### config.mk
export PLATFORM = ihp-sg13g2
export DESIGN_NAME = mac_rr_scheduler
export DESIGN_NICKNAME = d
export VERILOG_FILES = /design/src/rtl/mac_rr_scheduler.sv
export SDC_FILE = /design/constraint.sdc
export NUM_CORES = 1
export LEC_CHECK = 0
export BUFFER_PORTS_ARGS = -buffer_cell sg13g2_buf_2
export CAP_MARGIN = 25
export CORE_MARGIN = 30
export CORE_UTILIZATION = 25
export CTS_CLUSTER_DIAMETER = 120
export DETAILED_ROUTE_END_ITERATION = 16
export GPL_TIMING_DRIVEN = 0
export PLACE_DENSITY_LB_ADDON = 0.15
export REMOVE_ABC_BUFFERS = 1
export SLEW_MARGIN = 20
export SYNTH_ARGS = -nofsm -noshare
export SYNTH_HDL_FRONTEND = slang
export SYNTH_SLANG_ARGS = --single-unit
### constraint.sdc
create_clock -name clk -period 1.21 [get_ports clk]
set_input_delay 0.242 -clock clk [delete_from_list [all_inputs] [get_ports clk]]
set_output_delay 0.242 -clock clk [all_outputs]
set_load 0.03 [all_outputs]
### src/rtl/mac_rr_scheduler.sv
`default_nettype none
// ============================================================================
// Module   : mac_rr_scheduler
// Purpose  : Round-robin scheduler that shares one MAC/accumulator datapath
//            between NREQ requesters. It accepts one operation per grant and
//            drives the datapath through a start/done handshake. It returns
//            the accumulator value tagged with the id of the granted requester.
// Ports    : clk, rst_n (async, active-low)
//            req_valid/req_clr/req_a/req_b -> req_ready   requester side
//            mac_start/mac_clr/mac_a/mac_b <- mac_done/mac_acc   datapath
//            rsp_valid/rsp_id/rsp_data/rsp_err <- rsp_ready      response
//            state_dbg                                           FSM state
// Options  : `define MAC_SCHED_TIMEOUT_EN enables the WAIT-state watchdog.
//            If the watchdog fires, the block returns rsp_err=1 and
//            rsp_data=0 after TIMEOUT cycles.
// Revision : 1.0  initial release
// ============================================================================
module mac_rr_scheduler #(
  parameter int NREQ    = 4,
  parameter int DW      = 8,
  parameter int TIMEOUT = 16
) (
  input  logic                     clk,
  input  logic                     rst_n,
  input  logic [NREQ-1:0]          req_valid,
  input  logic [NREQ-1:0]          req_clr,
  input  logic [NREQ*DW-1:0]       req_a,
  input  logic [NREQ*DW-1:0]       req_b,
  output logic [NREQ-1:0]          req_ready,
  output logic                     mac_start,
  output logic                     mac_clr,
  output logic [DW-1:0]            mac_a,
  output logic [DW-1:0]            mac_b,
  input  logic                     mac_done,
  input  logic [DW-1:0]            mac_acc,
  output logic                     rsp_valid,
  input  logic                     rsp_ready,
  output logic [$clog2(NREQ)-1:0]  rsp_id,
  output logic [DW-1:0]            rsp_data,
  output logic                     rsp_err,
  output logic [1:0]               state_dbg
);

  localparam int IDW = $clog2(NREQ);

  localparam logic [1:0] S_IDLE  = 2'd0;
  localparam logic [1:0] S_ISSUE = 2'd1;
  localparam logic [1:0] S_WAIT  = 2'd2;
  localparam logic [1:0] S_RESP  = 2'd3;

  // Elaboration-time parameter sanity checks
  if (NREQ < 2 || NREQ > 8) begin : g_bad_nreq
    $error("mac_rr_scheduler: NREQ must be in 2..8");
  end
  if (TIMEOUT < 2) begin : g_bad_timeout
    $error("mac_rr_scheduler: TIMEOUT must be at least 2");
  end

  logic [1:0]     r_state;
  logic [IDW-1:0] r_ptr;
  logic [IDW-1:0] r_id;
  logic           r_clr;
  logic [DW-1:0]  r_a;
  logic [DW-1:0]  r_b;
  logic [DW-1:0]  r_data;

  logic           w_found;
  logic [IDW-1:0] w_gnt_id;
  logic           w_timeout;

  // (base + off) mod NREQ. NREQ need not be a power of two, so the wrap is
  // explicit rather than a natural overflow of the IDW-bit field.
  function automatic logic [IDW-1:0] f_wrap(input logic [IDW-1:0] base, input int off);
    int sum;
    sum = int'(base) + off;
    if (sum >= NREQ) sum = sum - NREQ;
    return sum[IDW-1:0];
  endfunction

  // Find the first valid requester, starting at the rotating pointer.
  always_comb begin : p_grant
    logic [IDW-1:0] v_idx;
    w_found  = 1'b0;
    w_gnt_id = '0;
    v_idx    = '0;
    for (int k = 0; k < NREQ; k++) begin
      v_idx = f_wrap(r_ptr, k);
      if (!w_found && req_valid[v_idx]) begin
        w_found  = 1'b1;
        w_gnt_id = v_idx;
      end
    end
  end

  // The accept strobe is gated by rst_n so that it stays low while reset is held.
  always_comb begin
    req_ready = '0;
    if (rst_n && (r_state == S_IDLE) && w_found) req_ready[w_gnt_id] = 1'b1;
  end

`ifdef MAC_SCHED_TIMEOUT_EN
  localparam int CNT_W = $clog2(TIMEOUT + 1);
  logic [CNT_W-1:0] r_cnt;
  logic             r_err;

  assign w_timeout = (r_state == S_WAIT) && (r_cnt == CNT_W'(TIMEOUT - 1));

  // The counter is cleared in ISSUE, so every WAIT visit starts at 0.
  always_ff @(posedge clk or negedge rst_n) begin
    if (!rst_n) begin
      r_cnt <= '0;
      r_err <= 1'b0;
    end else begin
      if (r_state == S_ISSUE) begin
        r_cnt <= '0;
      end else if (r_state == S_WAIT) begin
        r_cnt <= r_cnt + CNT_W'(1);
        if (mac_done)       r_err <= 1'b0;
        else if (w_timeout) r_err <= 1'b1;
      end
    end
  end

  assign rsp_err = r_err;
`else
  assign w_timeout = 1'b0;
  assign rsp_err   = 1'b0;
`endif

  always_ff @(posedge clk or negedge rst_n) begin
    if (!rst_n) begin
      r_state <= S_IDLE;
      r_ptr   <= '0;
      r_id    <= '0;
      r_clr   <= 1'b0;
      r_a     <= '0;
      r_b     <= '0;
      r_data  <= '0;
    end else begin
      case (r_state)
        S_IDLE: begin
          if (w_found) begin
            r_id    <= w_gnt_id;
            r_clr   <= req_clr[w_gnt_id];
            r_a     <= req_a[w_gnt_id*DW +: DW];
            r_b     <= req_b[w_gnt_id*DW +: DW];
            r_state <= S_ISSUE;
          end
        end
        // A mac_done seen here belongs to no operation of ours and is dropped.
        S_ISSUE: r_state <= S_WAIT;
        S_WAIT: begin
          if (mac_done) begin
            r_data  <= mac_acc;
            r_state <= S_RESP;
          end else if (w_timeout) begin
            r_data  <= '0;
            r_state <= S_RESP;
          end
        end
        S_RESP: begin
          if (rsp_ready) begin
            r_ptr   <= f_wrap(r_id, 1);
            r_state <= S_IDLE;
          end
        end
        default: r_state <= S_IDLE;
      endcase
    end
  end

  assign mac_start = (r_state == S_ISSUE);
  assign mac_clr   = r_clr;
  assign mac_a     = r_a;
  assign mac_b     = r_b;
  assign rsp_valid = (r_state == S_RESP);
  assign rsp_id    = r_id;
  assign rsp_data  = r_data;
  assign state_dbg = r_state;

endmodule
`default_nettype wire

=== Word level (Yosys, flattened, before mapping) ===
Cells that the tools add are included.

* Register bits: 31
* Logic and storage cells: 80

* Add/subtract/negate cells: 9
* $lt $le $gt $ge: 11
* Eq/ne operators: 6
* Shifts and indexed selects: 2
* Mux-type cells: 31
* Reduce and logical (&&, ||, !) cells: 14

{| class="wikitable"
|+ Operators by type and width
! kind !! count
|-
| 32-bit by 6-bit indexed part select with 8-bit output || 2
|-
| 2-bit two-way mux || 12
|-
| 2-bit by 3-bit less-than comparator with 1-bit output (second input constant) || 5
|-
| 3-bit greater-or-equal comparator (second input constant) || 4
|-
| 1-bit binary-select mux with 2-bit select || 5
|-
| 1-bit two-way mux || 10
|-
| 2-bit by 1-bit subtractor with 2-bit output (second input constant) || 5
|-
| 8-bit two-way mux || 1
|-
| 2-bit case mux with 4 select lines || 1
|-
| 2-bit by 1-bit adder with 3-bit output (second input constant) || 2
|-
| 2-bit by 2-bit adder with 3-bit output (second input constant) || 2
|-
| 1-bit logical AND || 6
|-
| 2-bit AND reduction || 3
|-
| 2-bit == test (second input constant) || 2
|-
| 4-bit two-way mux || 1
|-
| 2-bit inequality test (second input constant) || 2
|-
| 2-bit by 3-bit greater-or-equal comparator with 1-bit output (second input constant) || 1
|-
| 1-bit zero test || 3
|-
| 3-bit AND reduction || 1
|-
| 1-bit demux with 2-bit select || 1
|-
| 2-bit by 1-bit == test with 1-bit output (second input constant) || 1
|-
| 2-bit by 1-bit greater-or-equal comparator with 1-bit output (second input constant) || 1
|-
| 2-bit zero test || 1
|-
| 2-bit by 1-bit inequality test with 1-bit output (second input constant) || 1
|}

=== Longest topological paths before layout ===
Gate-level depths: netlist (run 1).

* Word-level depth: 19
* Depth in mapped cells: 8
* Gate-level depth less buffers: 5

=== Worst setup path before layout (run 1) ===
Ideal clock, no wire load.

* Path kind: register to output
* Start point: register r_state[0], in the netlist state_dbg[0]
* End point: output port req_ready[0]
* Arrival: 0.936 ns
* Required time: 0.968 ns
* Setup slack: 0.032 ns
* Cell stages (with the launch flop): 6
* Buffers on the path: 1
* Path through: dfrbpq_1 -> nor2_1 -> nor2b_1 -> buf_2 -> nand2_1 -> nor2_1

* Longest elaborated chain between the ends: 4

{| class="wikitable"
|+ RTL lines
! item !! line !! source
|-
| from (decl) || 59 || <nowiki>logic [1:0] r_state;</nowiki>
|-
| from (signal assigned) || 132 || <nowiki>r_state <= S_IDLE;</nowiki>
|-
| from (signal assigned) || 147 || <nowiki>r_state <= S_ISSUE;</nowiki>
|-
| from (signal assigned) || 151 || <nowiki>S_ISSUE: r_state <= S_WAIT;</nowiki>
|-
| 2-bit zero test || 98 || <nowiki>if (rst_n && (r_state == S_IDLE) && w_found) req_ready[w_gnt_id] = 1'b1;</nowiki>
|-
| 1-bit logical AND (2 in a row) || 98 ||
|-
| 4-bit two-way mux || 98 ||
|-
| to (decl) || 29 || <nowiki>output logic [NREQ-1:0] req_ready,</nowiki>
|}

Every way passes these cells.

=== Worst setup path after layout (run 1) ===
* Start point: input port req_valid[0]
* End point: output port req_ready[1]

* Longest elaborated chain between the ends: 17
* Elaborated cells between the ends (all ways): 29
* Classes of those cells: order compare: 2; mux: 19; reduce/logical: 8

{| class="wikitable"
|+ RTL lines
! item !! line !! source
|-
| from (decl) || 25 || <nowiki>input logic [NREQ-1:0] req_valid,</nowiki>
|-
| 1-bit binary-select mux with 2-bit select || 88 || <nowiki>if (!w_found && req_valid[v_idx]) begin</nowiki>
|-
| 1-bit two-way mux (implied by the code) || 88 ||
|-
| 1-bit two-way mux || 88 ||
|-
| 1-bit zero test || 88 ||
|-
| 1-bit logical AND || 88 ||
|-
| 1-bit two-way mux || 88 ||
|-
| 1-bit zero test || 88 ||
|-
| 1-bit logical AND || 88 ||
|-
| 1-bit two-way mux || 88 ||
|-
| 1-bit zero test || 88 ||
|-
| 1-bit logical AND || 88 ||
|-
| 2-bit two-way mux || 88 ||
|-
| 2-bit by 3-bit less-than comparator with 1-bit output (implied by the code) / 2-bit by 1-bit greater-or-equal comparator with 1-bit output (equally long branches) || 98 ||
|-
| 1-bit logical AND (implied by the code) || 98 ||
|-
| 1-bit two-way mux (implied by the code) || 98 ||
|-
| 1-bit demux with 2-bit select || 98 ||
|-
| 4-bit two-way mux * || 98 ||
|}

Every way passes the cells marked *; elsewhere a longest branch is shown, timed or not. The select of a mux whose other input is x is not followed.

==> impl_metrics.json, run 1 <==
{
  "dp_hpwl_microns": 11130,
  "io_pins": 120,
  "grt_pass1_vias": 2525,
  "grt.metal4_usage_pct": 0.05207,
  "grtUsagemetal2_pct": 11.62,
  "ant_nets": 0,
  "final_layout_size_suffix_gt1_share_pct": 41.81,
  "holdCritPathClass": "input port to register",
  "fp.dieH_microns": 184.5,
  "drv_fanout": 0,
  "switchingPower_mw": 1.985,
  "synth_comb_area_leader": "compound AO/OA/AOI/OAI gates",
  "tap_cells": 0,
  "path_cells": "buf_2 > buf_1 > or2_1 > a221oi_1 > buf_2 > buf_8 > and3_1 > buf_8",
  "worst_ir_drop_vdd_v": 0.01828,
  "die_x_microns": 184.5,
  "crit_required_ps": 970,
  "synth_area_leaders": "dfrbpq_1 39%, a21oi_1 11%, mux2_1 8.4%",
  "power_mw": 5.684,
  "synth-main-ff-cell": "dfrbpq_1",
  "p_per_area_nw_per_um2": 1027,
  "muxShareOfSynthArea_pct": 12.55,
  "grt_max_degree": 9,
  "grt_usage_pct": 5.475,
  "die_area_sq_um": 34040,
  "ctsLongestPathBuffers": 2,
  "gp_congestion": 0.5812,
  "cts_num_sinks": 31,
  "crit_path_end_kind": "primary output",
  "start_kind": "input port",
  "fp-row-count": 32,
  "antenna_found_initial": 0,
  "maxSlewViolCount": 0,
  "drt_iter0_markers": 78,
  "min_path_cells": 2,
  "combPwrFrac_pct": 52.2,
  "diodes": 0,
  "p_seq_share_pct": 38.2,
  "reg2reg_from": "r_ptr[1]",
  "crit_type": "input port to primary output",
  "fin_crit_ps": 1432,
  "setup_violations": 22,
  "critPathBufInv": 5,
  "pwr-share-clk_pct": 9.6,
  "max_slew_margin_pct": 90.30,
  "drc": 0,
  "final_nets": 506,
  "p_leak_nw": 616.5,
  "gr-total-overflow": 0,
  "clock-skew-final_ps": 7.233,
  "worstSkewPairLatency_ps": 220,
  "cts_max_level": 3,
  "utilization_pct": 36.95,
  "critPathTopFamily": "buffers and inverters",
  "final_cell_count_no_fill": 421,
  "status": "complete, but fails checks",
  "metal3_usage_pct": 10.31,
  "syn_avg_cell_area_sq_um": 15.38,
  "r2r-end": "mac_b[4]",
  "port_buffers": 118,
  "whs_endpoint": "state_dbg[1]",
  "synth_compound_area_share_pct": 21.11,
  "wl_microns": 13830,
  "crit_arrival_ps": 1190,
  "design_area_sq_um": 5536,
  "coreArea_sq_um": 14980,
  "syn2layout_area_growth_pct": 42.84,
  "synthSimpleGateAreaFrac_pct": 19.66,
  "cap_viol_max_count": 0,
  "cpPeakStageDelay_ps": 170,
  "routedWlPerCell_microns": 32.84,
  "vias": 2270,
  "p_int_mw": 3.699,
  "synth_warnings": 1,
  "yosysUniqueCellTypes": 31,
  "yosysTopAreaCellShare_pct": 39.19,
  "syn_area_sq_um": 3876,
  "synth-xor-area-share_pct": 0.3745,
  "top_usage_layer": "Metal2",
  "synth_top_area_cell": "dfrbpq_1",
  "cts-root-buf": "buf_4",
  "numCtsBuffers": 9,
  "yosysMostFrequentCell": "a21oi_1",
  "rsz0062_at_grt": "yes",
  "vias_per_cell": 5.392,
  "path_clk_slew_ps": 40,
  "yosys_register_bits": 31,
  "cp_slowest_cell": "or2_1",
  "cts_tree": "built",
  "worstHoldStart": "rsp_ready",
  "synthCells": 252,
  "rr_worst_depth": 9,
  "violations": "setup timing",
  "initial_utilization_pct": 25.87,
  "finalHoldViolations": 0,
  "drt_first_pass_iters": 4,
  "dp_cells": 384,
  "critPathMaxFanout": 8,
  "worst_pin_slew_ps": 243.2,
  "r2r_slack_ps": -120,
  "cp.depth": 8,
  "grt_first_pass_wirelength_microns": 19800,
  "synth-seq-area-share_pct": 39.19,
  "swShare_pct": 34.92,
  "period_share_pct": 118.3,
  "ys_top_cells_by_count": "47 x a21oi_1, 32 x nor2_1, 31 x dfrbpq_1",
  "max_freq_mhz": 698.5,
  "setup_slack_ps": -221.7,
  "placed_area_sq_um": 4926,
  "cts_hold_buf": 0
}
==> per-stage QoR <==
step	setup TNS, ps	setup slack [ps]	hold slack (ps)
after global routing	-3840	-289.4	144.7
final	-2396	-221.7	163.7
after detailed placement	-10930	-682.2	310.4
after global placement	-14960	-877.5	310.7
after floorplan	-1218	-275.1	309.1
after CTS	-2069	-255.6	150.2
==> metal layers <==
metal / vias up / routed length [microns]
Metal3: 43 / 7148
Metal4: 0 / 174
Metal1: 1240 / -
Metal5: - / 0
Metal2: 987 / 6505
==> what timing repair did <==
action	in CTS	in global routing
pin swaps	8	5
resized for setup	54	8
cloned	0	0
endpoints found under the setup margin	22	21
setup buffers	31	5
==> layout make-up <==
class	instances	area, sq um
fillers	1020	9444
multi-input cells	199	2132
repair buffers	177	1713
flip-flops and latches	31	1526
clock buffers	9	130.6
inverters	3	21.77
tie cells	1	7.258
clock inverters	1	5.443
==> layout by cell type (no fill, tap or decap), drive strengths merged, types with 4 or more instances in the layout <==
cell type  count
nor2b         15
nor2          32
or2            4
dfrbpq        31
nand2         15
nand2b        16
buf          186
inv            4
a21oi         48
a21o          18
o21ai         12
mux2          26
==> power groups by stage <==
stage / clock network (mW) / registers (mW) / logic (mW)
after global placement: 0 / 2.18 / 2.44
after detailed placement: 0 / 2.17 / 2.55
final: 0.546 / 2.17 / 2.97
after floorplan: 0 / 2.53 / 1.21
after CTS: 0.570 / 2.17 / 2.93
after global routing: 0.613 / 2.21 / 3.25
==> worst max path at each step <==
| stage | startpoint | to | slack [ps] |
|---|---|---|---|
| 6_report | req_valid[0] | req_ready[1] | -220 |
| 5_1_grt | r_ptr[1] | req_ready[1] | -290 |
| 4_1_cts | r_ptr[1] | req_ready[1] | -260 |
| 3_5_place_dp | req_valid[3] | req_ready[1] | -680 |
| 3_3_place_gp | req_valid[3] | req_ready[0] | -880 |
| 2_1_floorplan | state_dbg[0] | req_ready[0] | -280 |
==> kinds of logic (layout without fill, tap and decap cells) <==
group                     after synthesis  in the layout
DFF                                    31             31
muxes                                  26             26
AOI/OAI and AO/OA                      81             81
other                                   1              1
buffers and inverters                  21            190
and+or+nand+nor                        91             91
xor gates and xnor gates                1              1
==> state kept, by name, indices dropped and copies added (netlist names) <==
signal	count
state_dbg	2
rsp_id	2
rsp_data	8
mac_clr	1
r_ptr	2
mac_b	8
mac_a	8
==> worst register-to-register path: stages, from the launching register on <==
cell	delay, ps
dfrbpq_2	210
buf_8	80
buf_1	80
buf_8	80
nand2b_1	80
a21oi_2	60
or3_2	260
buf_8	130
mux2_2	140
a21o_1	110
Note: power is estimated with default switching activity, not from simulation.
==> inputs of run 2 (changes only) <==
- SLEW_MARGIN: 20 -> default
- clock period: 1.21 -> 1.8 ns (I/O delays scaled with it)
==> run 2 against run 1 <==
The flow now finishes without violations; wire length is 4.9% lower; die area stayed put; non-clock buffer count fell by 25; hold slack better by 120 ps; critical path depth unchanged; worst setup slack improved by 310 ps; combinational power down 43%; global-route usage down 0.23 points; via count decreased by 4.9%; core utilization is 2.9 points lower; cell count is 5.9% lower; final area fell by 7.8%; largest cell class unchanged.
==> impl_metrics.json, run 2 (same netlist as run 1, synthesis figures left out) <==
{
  "dp_hpwl_microns": 11130,
  "ctsLongestPathBuffers": 2,
  "drv_fanout": 0,
  "critPathMaxFanout": 8,
  "fin_crit_ps": 1708,
  "crit_required_ps": 1440,
  "numCtsBuffers": 9,
  "worst_ir_drop_vdd_v": 0.009713,
  "io_pins": 120,
  "finalHoldViolations": 0,
  "maxSlewViolCount": 0,
  "worst_pin_slew_ps": 266.7,
  "cts_max_level": 3,
  "min_path_cells": 2,
  "gr-total-overflow": 0,
  "clock-skew-final_ps": 6.525,
  "p_leak_nw": 635.6,
  "syn2layout_area_growth_pct": 31.65,
  "initial_utilization_pct": 25.87,
  "max_freq_mhz": 585.4,
  "crit_path_end_kind": "primary output",
  "drc": 0,
  "ff_latch_area_sq_um": 1519,
  "rr_worst_depth": 8,
  "swShare_pct": 35.55,
  "crit_type": "input port to primary output",
  "fp.dieH_microns": 184.5,
  "p_int_mw": 2.261,
  "crit_arrival_ps": 1350,
  "worstSkewPairLatency_ps": 220,
  "ant_nets": 0,
  "vias": 2159,
  "cts_num_sinks": 31,
  "status": "complete, no violations",
  "routedWlPerCell_microns": 33.19,
  "utilization_pct": 34.06,
  "drt_first_pass_iters": 4,
  "multi_input_area_sq_um": 2081,
  "setup_violations": 0,
  "gp_congestion": 0.5812,
  "holdCritPathClass": "input port to register",
  "coreArea_sq_um": 14980,
  "layout_common_cells": "124 x buf_2, 47 x a21oi_1, 32 x nor2_1",
  "p_per_area_nw_per_um2": 687.7,
  "start_kind": "input port",
  "final_nets": 481,
  "grt_pass1_vias": 2419,
  "tap_cells": 0,
  "die_area_sq_um": 34040,
  "drt_iter0_markers": 65,
  "final_layout_size_suffix_gt1_share_pct": 36.87,
  "fin_setup_tns_ps": 0,
  "grt_first_pass_wirelength_microns": 18890,
  "cap_viol_max_count": 0,
  "wl_microns": 13150,
  "period_share_pct": 94.89,
  "pwr-share-clk_pct": 10.4,
  "cts-root-buf": "buf_4",
  "cts_tree": "built",
  "switchingPower_mw": 1.247,
  "die_x_microns": 184.5,
  "p_seq_share_pct": 41.2,
  "max_slew_margin_pct": 89.36,
  "combPwrFrac_pct": 48.3,
  "port_buffers": 118,
  "final.fill_count": 1047,
  "path_clk_slew_ps": 40,
  "grt_usage_pct": 5.248,
  "vias_per_cell": 5.452,
  "layout_commonest_cell": "buf_2",
  "fp-row-count": 32,
  "antenna_found_initial": 0,
  "rsz0062_at_grt": "no",
  "grt_max_degree": 9,
  "diodes": 0
}
[run 2: cell types whose count changed in the layout (fill, tap and decap cells not counted), moves of 2 or more]
cell,delta
a21oi_1,+5
a21oi_2,-5
buf_1,-10
buf_2,-2
buf_4,-3
buf_8,-10
dfrbpq_1,+4
dfrbpq_2,-4
[run 2: metal layers]
layer	part of all wire, %	vias to the layer above	global-route usage (%)	routed length (microns)
Metal3	53	13	10.03	6948
Metal5	0	-	0	0
Metal4	0.80	0	0.07810	105
Metal2	46	964	10.93	6091
Metal1	-	1182	-	-
[run 2: power by group through the flow]
| stage | registers [mW] | logic (mW) | clock network, mW |
|---|---|---|---|
| 6_report | 1.45 | 1.70 | 0.366 |
| 5_1_grt | 1.47 | 1.88 | 0.412 |
| 4_1_cts | 1.45 | 1.73 | 0.383 |
| 3_5_place_dp | 1.46 | 1.71 | 0 |
| 3_3_place_gp | 1.46 | 1.64 | 0 |
| 2_1_floorplan | 1.70 | 0.815 | 0 |
[run 2: worst max-delay path: stages]
cell,delay (ps)
buf_2,60
buf_1,130
or2_1,150
a221oi_1,140
buf_2,130
buf_4,130
and3_1,130
buf_2,120
[run 2: path summary, 6_finish.rpt]
check	start	endpoint	slack [ps]
setup / recovery	req_valid[0]	req_ready[1]	90
hold / removal	rsp_ready	state_dbg[1]	280
setup reg to reg	r_ptr[1]	mac_b[4]	230
hold reg to reg	rsp_data[5]	rsp_data[5]	320
max in group asynchronous	rst_n	mac_b[0]	920
min in group asynchronous	rst_n	state_dbg[1]	520
[run 2: cell type report]
class                           instances  share of cell area, %
Clock buffer                            9                  2.560
Clock inverter                          1                 0.1067
Inverter                                3                 0.3201
Multi-Input combinational cell        199                  40.79
Sequential cell                        31                  29.77
Tie cell                                1                 0.1422
Timing Repair Buffer                  152                  26.32
[run 2: stage by stage]
step           area [sq um]  instances  power, mW  setup WS [ps]  hold slack (ps)
2_1_floorplan          3623        234      2.517          196.9            309.1
3_3_place_gp           4694        352      3.108         -523.5            310.7
3_5_place_dp           4926        384      3.169         -328.3            310.4
4_1_cts                5095        396      3.567          22.08            272.6
5_1_grt                5102        396      3.770          6.188            267.7
6_report               5102        396      3.509          91.90            284.7
[run 2: what timing repair did]
item / 4_1_cts / 5_1_grt
setup buffers: 3 / 0
pin swaps: 2 / 0
hold buffers: 0 / 0
resized for setup: 5 / 4
endpoints found under the setup margin: 4 / 4
==> inputs of run 3 (changes only) <==
- CORE_MARGIN: 30 -> 25
- CTS_CLUSTER_SIZE: default -> 4
- clock period: 1.8 -> 2.03 ns (I/O delays scaled with it)
==> run 3 against run 2 <==
Sequential power down 12%; critical path type unchanged; clock skew up 1.6 ps; critical endpoint is now req_ready[2]; highest routed layer unchanged; flip-flop and latch count unchanged.
==> impl_metrics.json, run 3 (same netlist as run 1, synthesis figures left out) <==
{
  "initial_utilization_pct": 25.87,
  "top_usage_layer": "Metal2",
  "maxSlewViolCount": 0,
  "placed_area_sq_um": 4919,
  "start_kind": "input port",
  "drt_iter0_markers": 71,
  "utilization_pct": 33.98,
  "grt_max_degree": 9,
  "critPathMaxFanout": 8,
  "routedWlPerCell_microns": 32.40,
  "cts_max_level": 3,
  "wl_metal2_microns": 5890,
  "fin_crit_ps": 1908,
  "path_clk_slew_ps": 40,
  "numCtsBuffers": 9,
  "ant_nets": 0,
  "dp_cells": 383,
  "grt_usage_pct": 5.590,
  "grt.metal4_usage_pct": 0,
  "metal3WireLength_microns": 6847,
  "metal4_wirelength_microns": 29,
  "multi_input_area_sq_um": 2096,
  "drt_first_pass_iters": 4,
  "final_nets": 479,
  "ctsLongestPathBuffers": 2,
  "min_path_cells": 1,
  "ff_latch_area_sq_um": 1519,
  "cts_num_sinks": 31,
  "wl_microns": 12770,
  "tap_cells": 0,
  "final_cell_count_no_fill": 394,
  "rsz0062_at_grt": "no",
  "holdCritPathClass": "register to register",
  "die_x_microns": 174.5,
  "worstHoldStart": "rsp_data[1]",
  "power_mw": 3.110,
  "rr_worst_depth": 8,
  "worstSkewPairLatency_ps": 230,
  "clock-skew-final_ps": 8.145,
  "max_slew_margin_pct": 88.45,
  "coreArea_sq_um": 14980,
  "r2r_slack_ps": 420,
  "final_layout_size_suffix_gt1_share_pct": 36.55,
  "setup_violations": 0,
  "grt_pass1_vias": 2459,
  "syn2layout_area_growth_pct": 31.32,
  "grtUsagemetal2_pct": 11.60,
  "metal3_usage_pct": 10.77,
  "drc": 0,
  "period_share_pct": 93.99,
  "startpoint": "req_valid[3]",
  "r2r-end": "mac_b[0]",
  "worst_pin_slew_ps": 289.5,
  "layout_commonest_cell": "buf_2",
  "fp.dieH_microns": 174.5,
  "die_area_sq_um": 30450,
  "cts_tree": "built",
  "crit_path_end_kind": "primary output",
  "worst_ir_drop_vdd_v": 0.006801,
  "timing.hold.ws_ps": 320.7,
  "max_freq_mhz": 524.1,
  "status": "complete, no violations",
  "drv_fanout": 0,
  "antenna_found_initial": 0,
  "cap_viol_max_count": 0,
  "layout_common_cells": "121 x buf_2, 47 x a21oi_1, 32 x nor2_1",
  "fp-row-count": 32,
  "grt_first_pass_wirelength_microns": 18230,
  "design_area_sq_um": 5089,
  "vias": 2141,
  "vias_per_cell": 5.434,
  "finalHoldViolations": 0,
  "port_buffers": 118,
  "reg2reg_from": "r_ptr[1]",
  "dp_hpwl_microns": 10540,
  "diodes": 0,
  "gr-total-overflow": 0,
  "whs_endpoint": "rsp_data[1]",
  "cts_hold_buf": 0,
  "cts-root-buf": "buf_4",
  "p_leak_nw": 630.8,
  "crit_arrival_ps": 1500,
  "io_pins": 120,
  "final.fill_count": 1063,
  "crit_type": "input port to primary output",
  "p_per_area_nw_per_um2": 611.0,
  "crit_required_ps": 1620,
  "gp_congestion": 0.5578
}
run 3: through the flow:
step	setup TNS [ps]	setup slack (ps)
floorplan	0	364.2
global placement	-1612	-412.1
detailed placement	-555.2	-190.2
CTS	0	32.81
global route	0	6.035
finish	0	121.9
run 3: layout make-up:
cell class / instances / area share [%]
multi-input combinational: 199 / 41.18
sequential: 31 / 29.84
timing repair buffer: 150 / 25.85
clock buffer: 9 / 2.567
inverter: 3 / 0.3209
tie: 1 / 0.1426
clock inverter: 1 / 0.1070
run 3: how the worst max path moves through the flow:
| stage | end | slack [ps] | cells past startpoint |
|---|---|---|---|
| floorplan | req_ready[0] | 360 | 4 |
| global placement | req_ready[0] | -410 | 6 |
| detailed placement | req_ready[0] | -190 | 9 |
| CTS | req_ready[0] | 30 | 9 |
| global route | req_ready[2] | 6 | 9 |
| finish | req_ready[2] | 120 | 9 |
run 3: repair_timing:
item,CTS,global route
setup buffers,0,1
pin swaps,0,1
endpoints found under the setup margin,3,4
resized for setup,5,2
run 3: worst max-delay path, cell delays in order:
cell	delay, ps
buf_2	70
buf_2	130
buf_1	160
or2_1	150
a21oi_1	150
buf_2	190
nor2_1	60
nor2_1	60
buf_2	130
run 3: routing by layer:
metal	vias to the layer above	share of wire [%]
Metal1	1174	-
Metal2	961	46
Metal3	6	54
Metal4	0	0.23
Metal5	-	0
run 3: where the power goes:
part | total, mW | internal (mW) | switching (mW)
Clock | 0.324 | 0.164 | 0.160
Sequential | 1.28 | 1.18 | 0.100
Combinational | 1.50 | 0.652 | 0.851
Total | 3.11 | 2.00 | 1.11
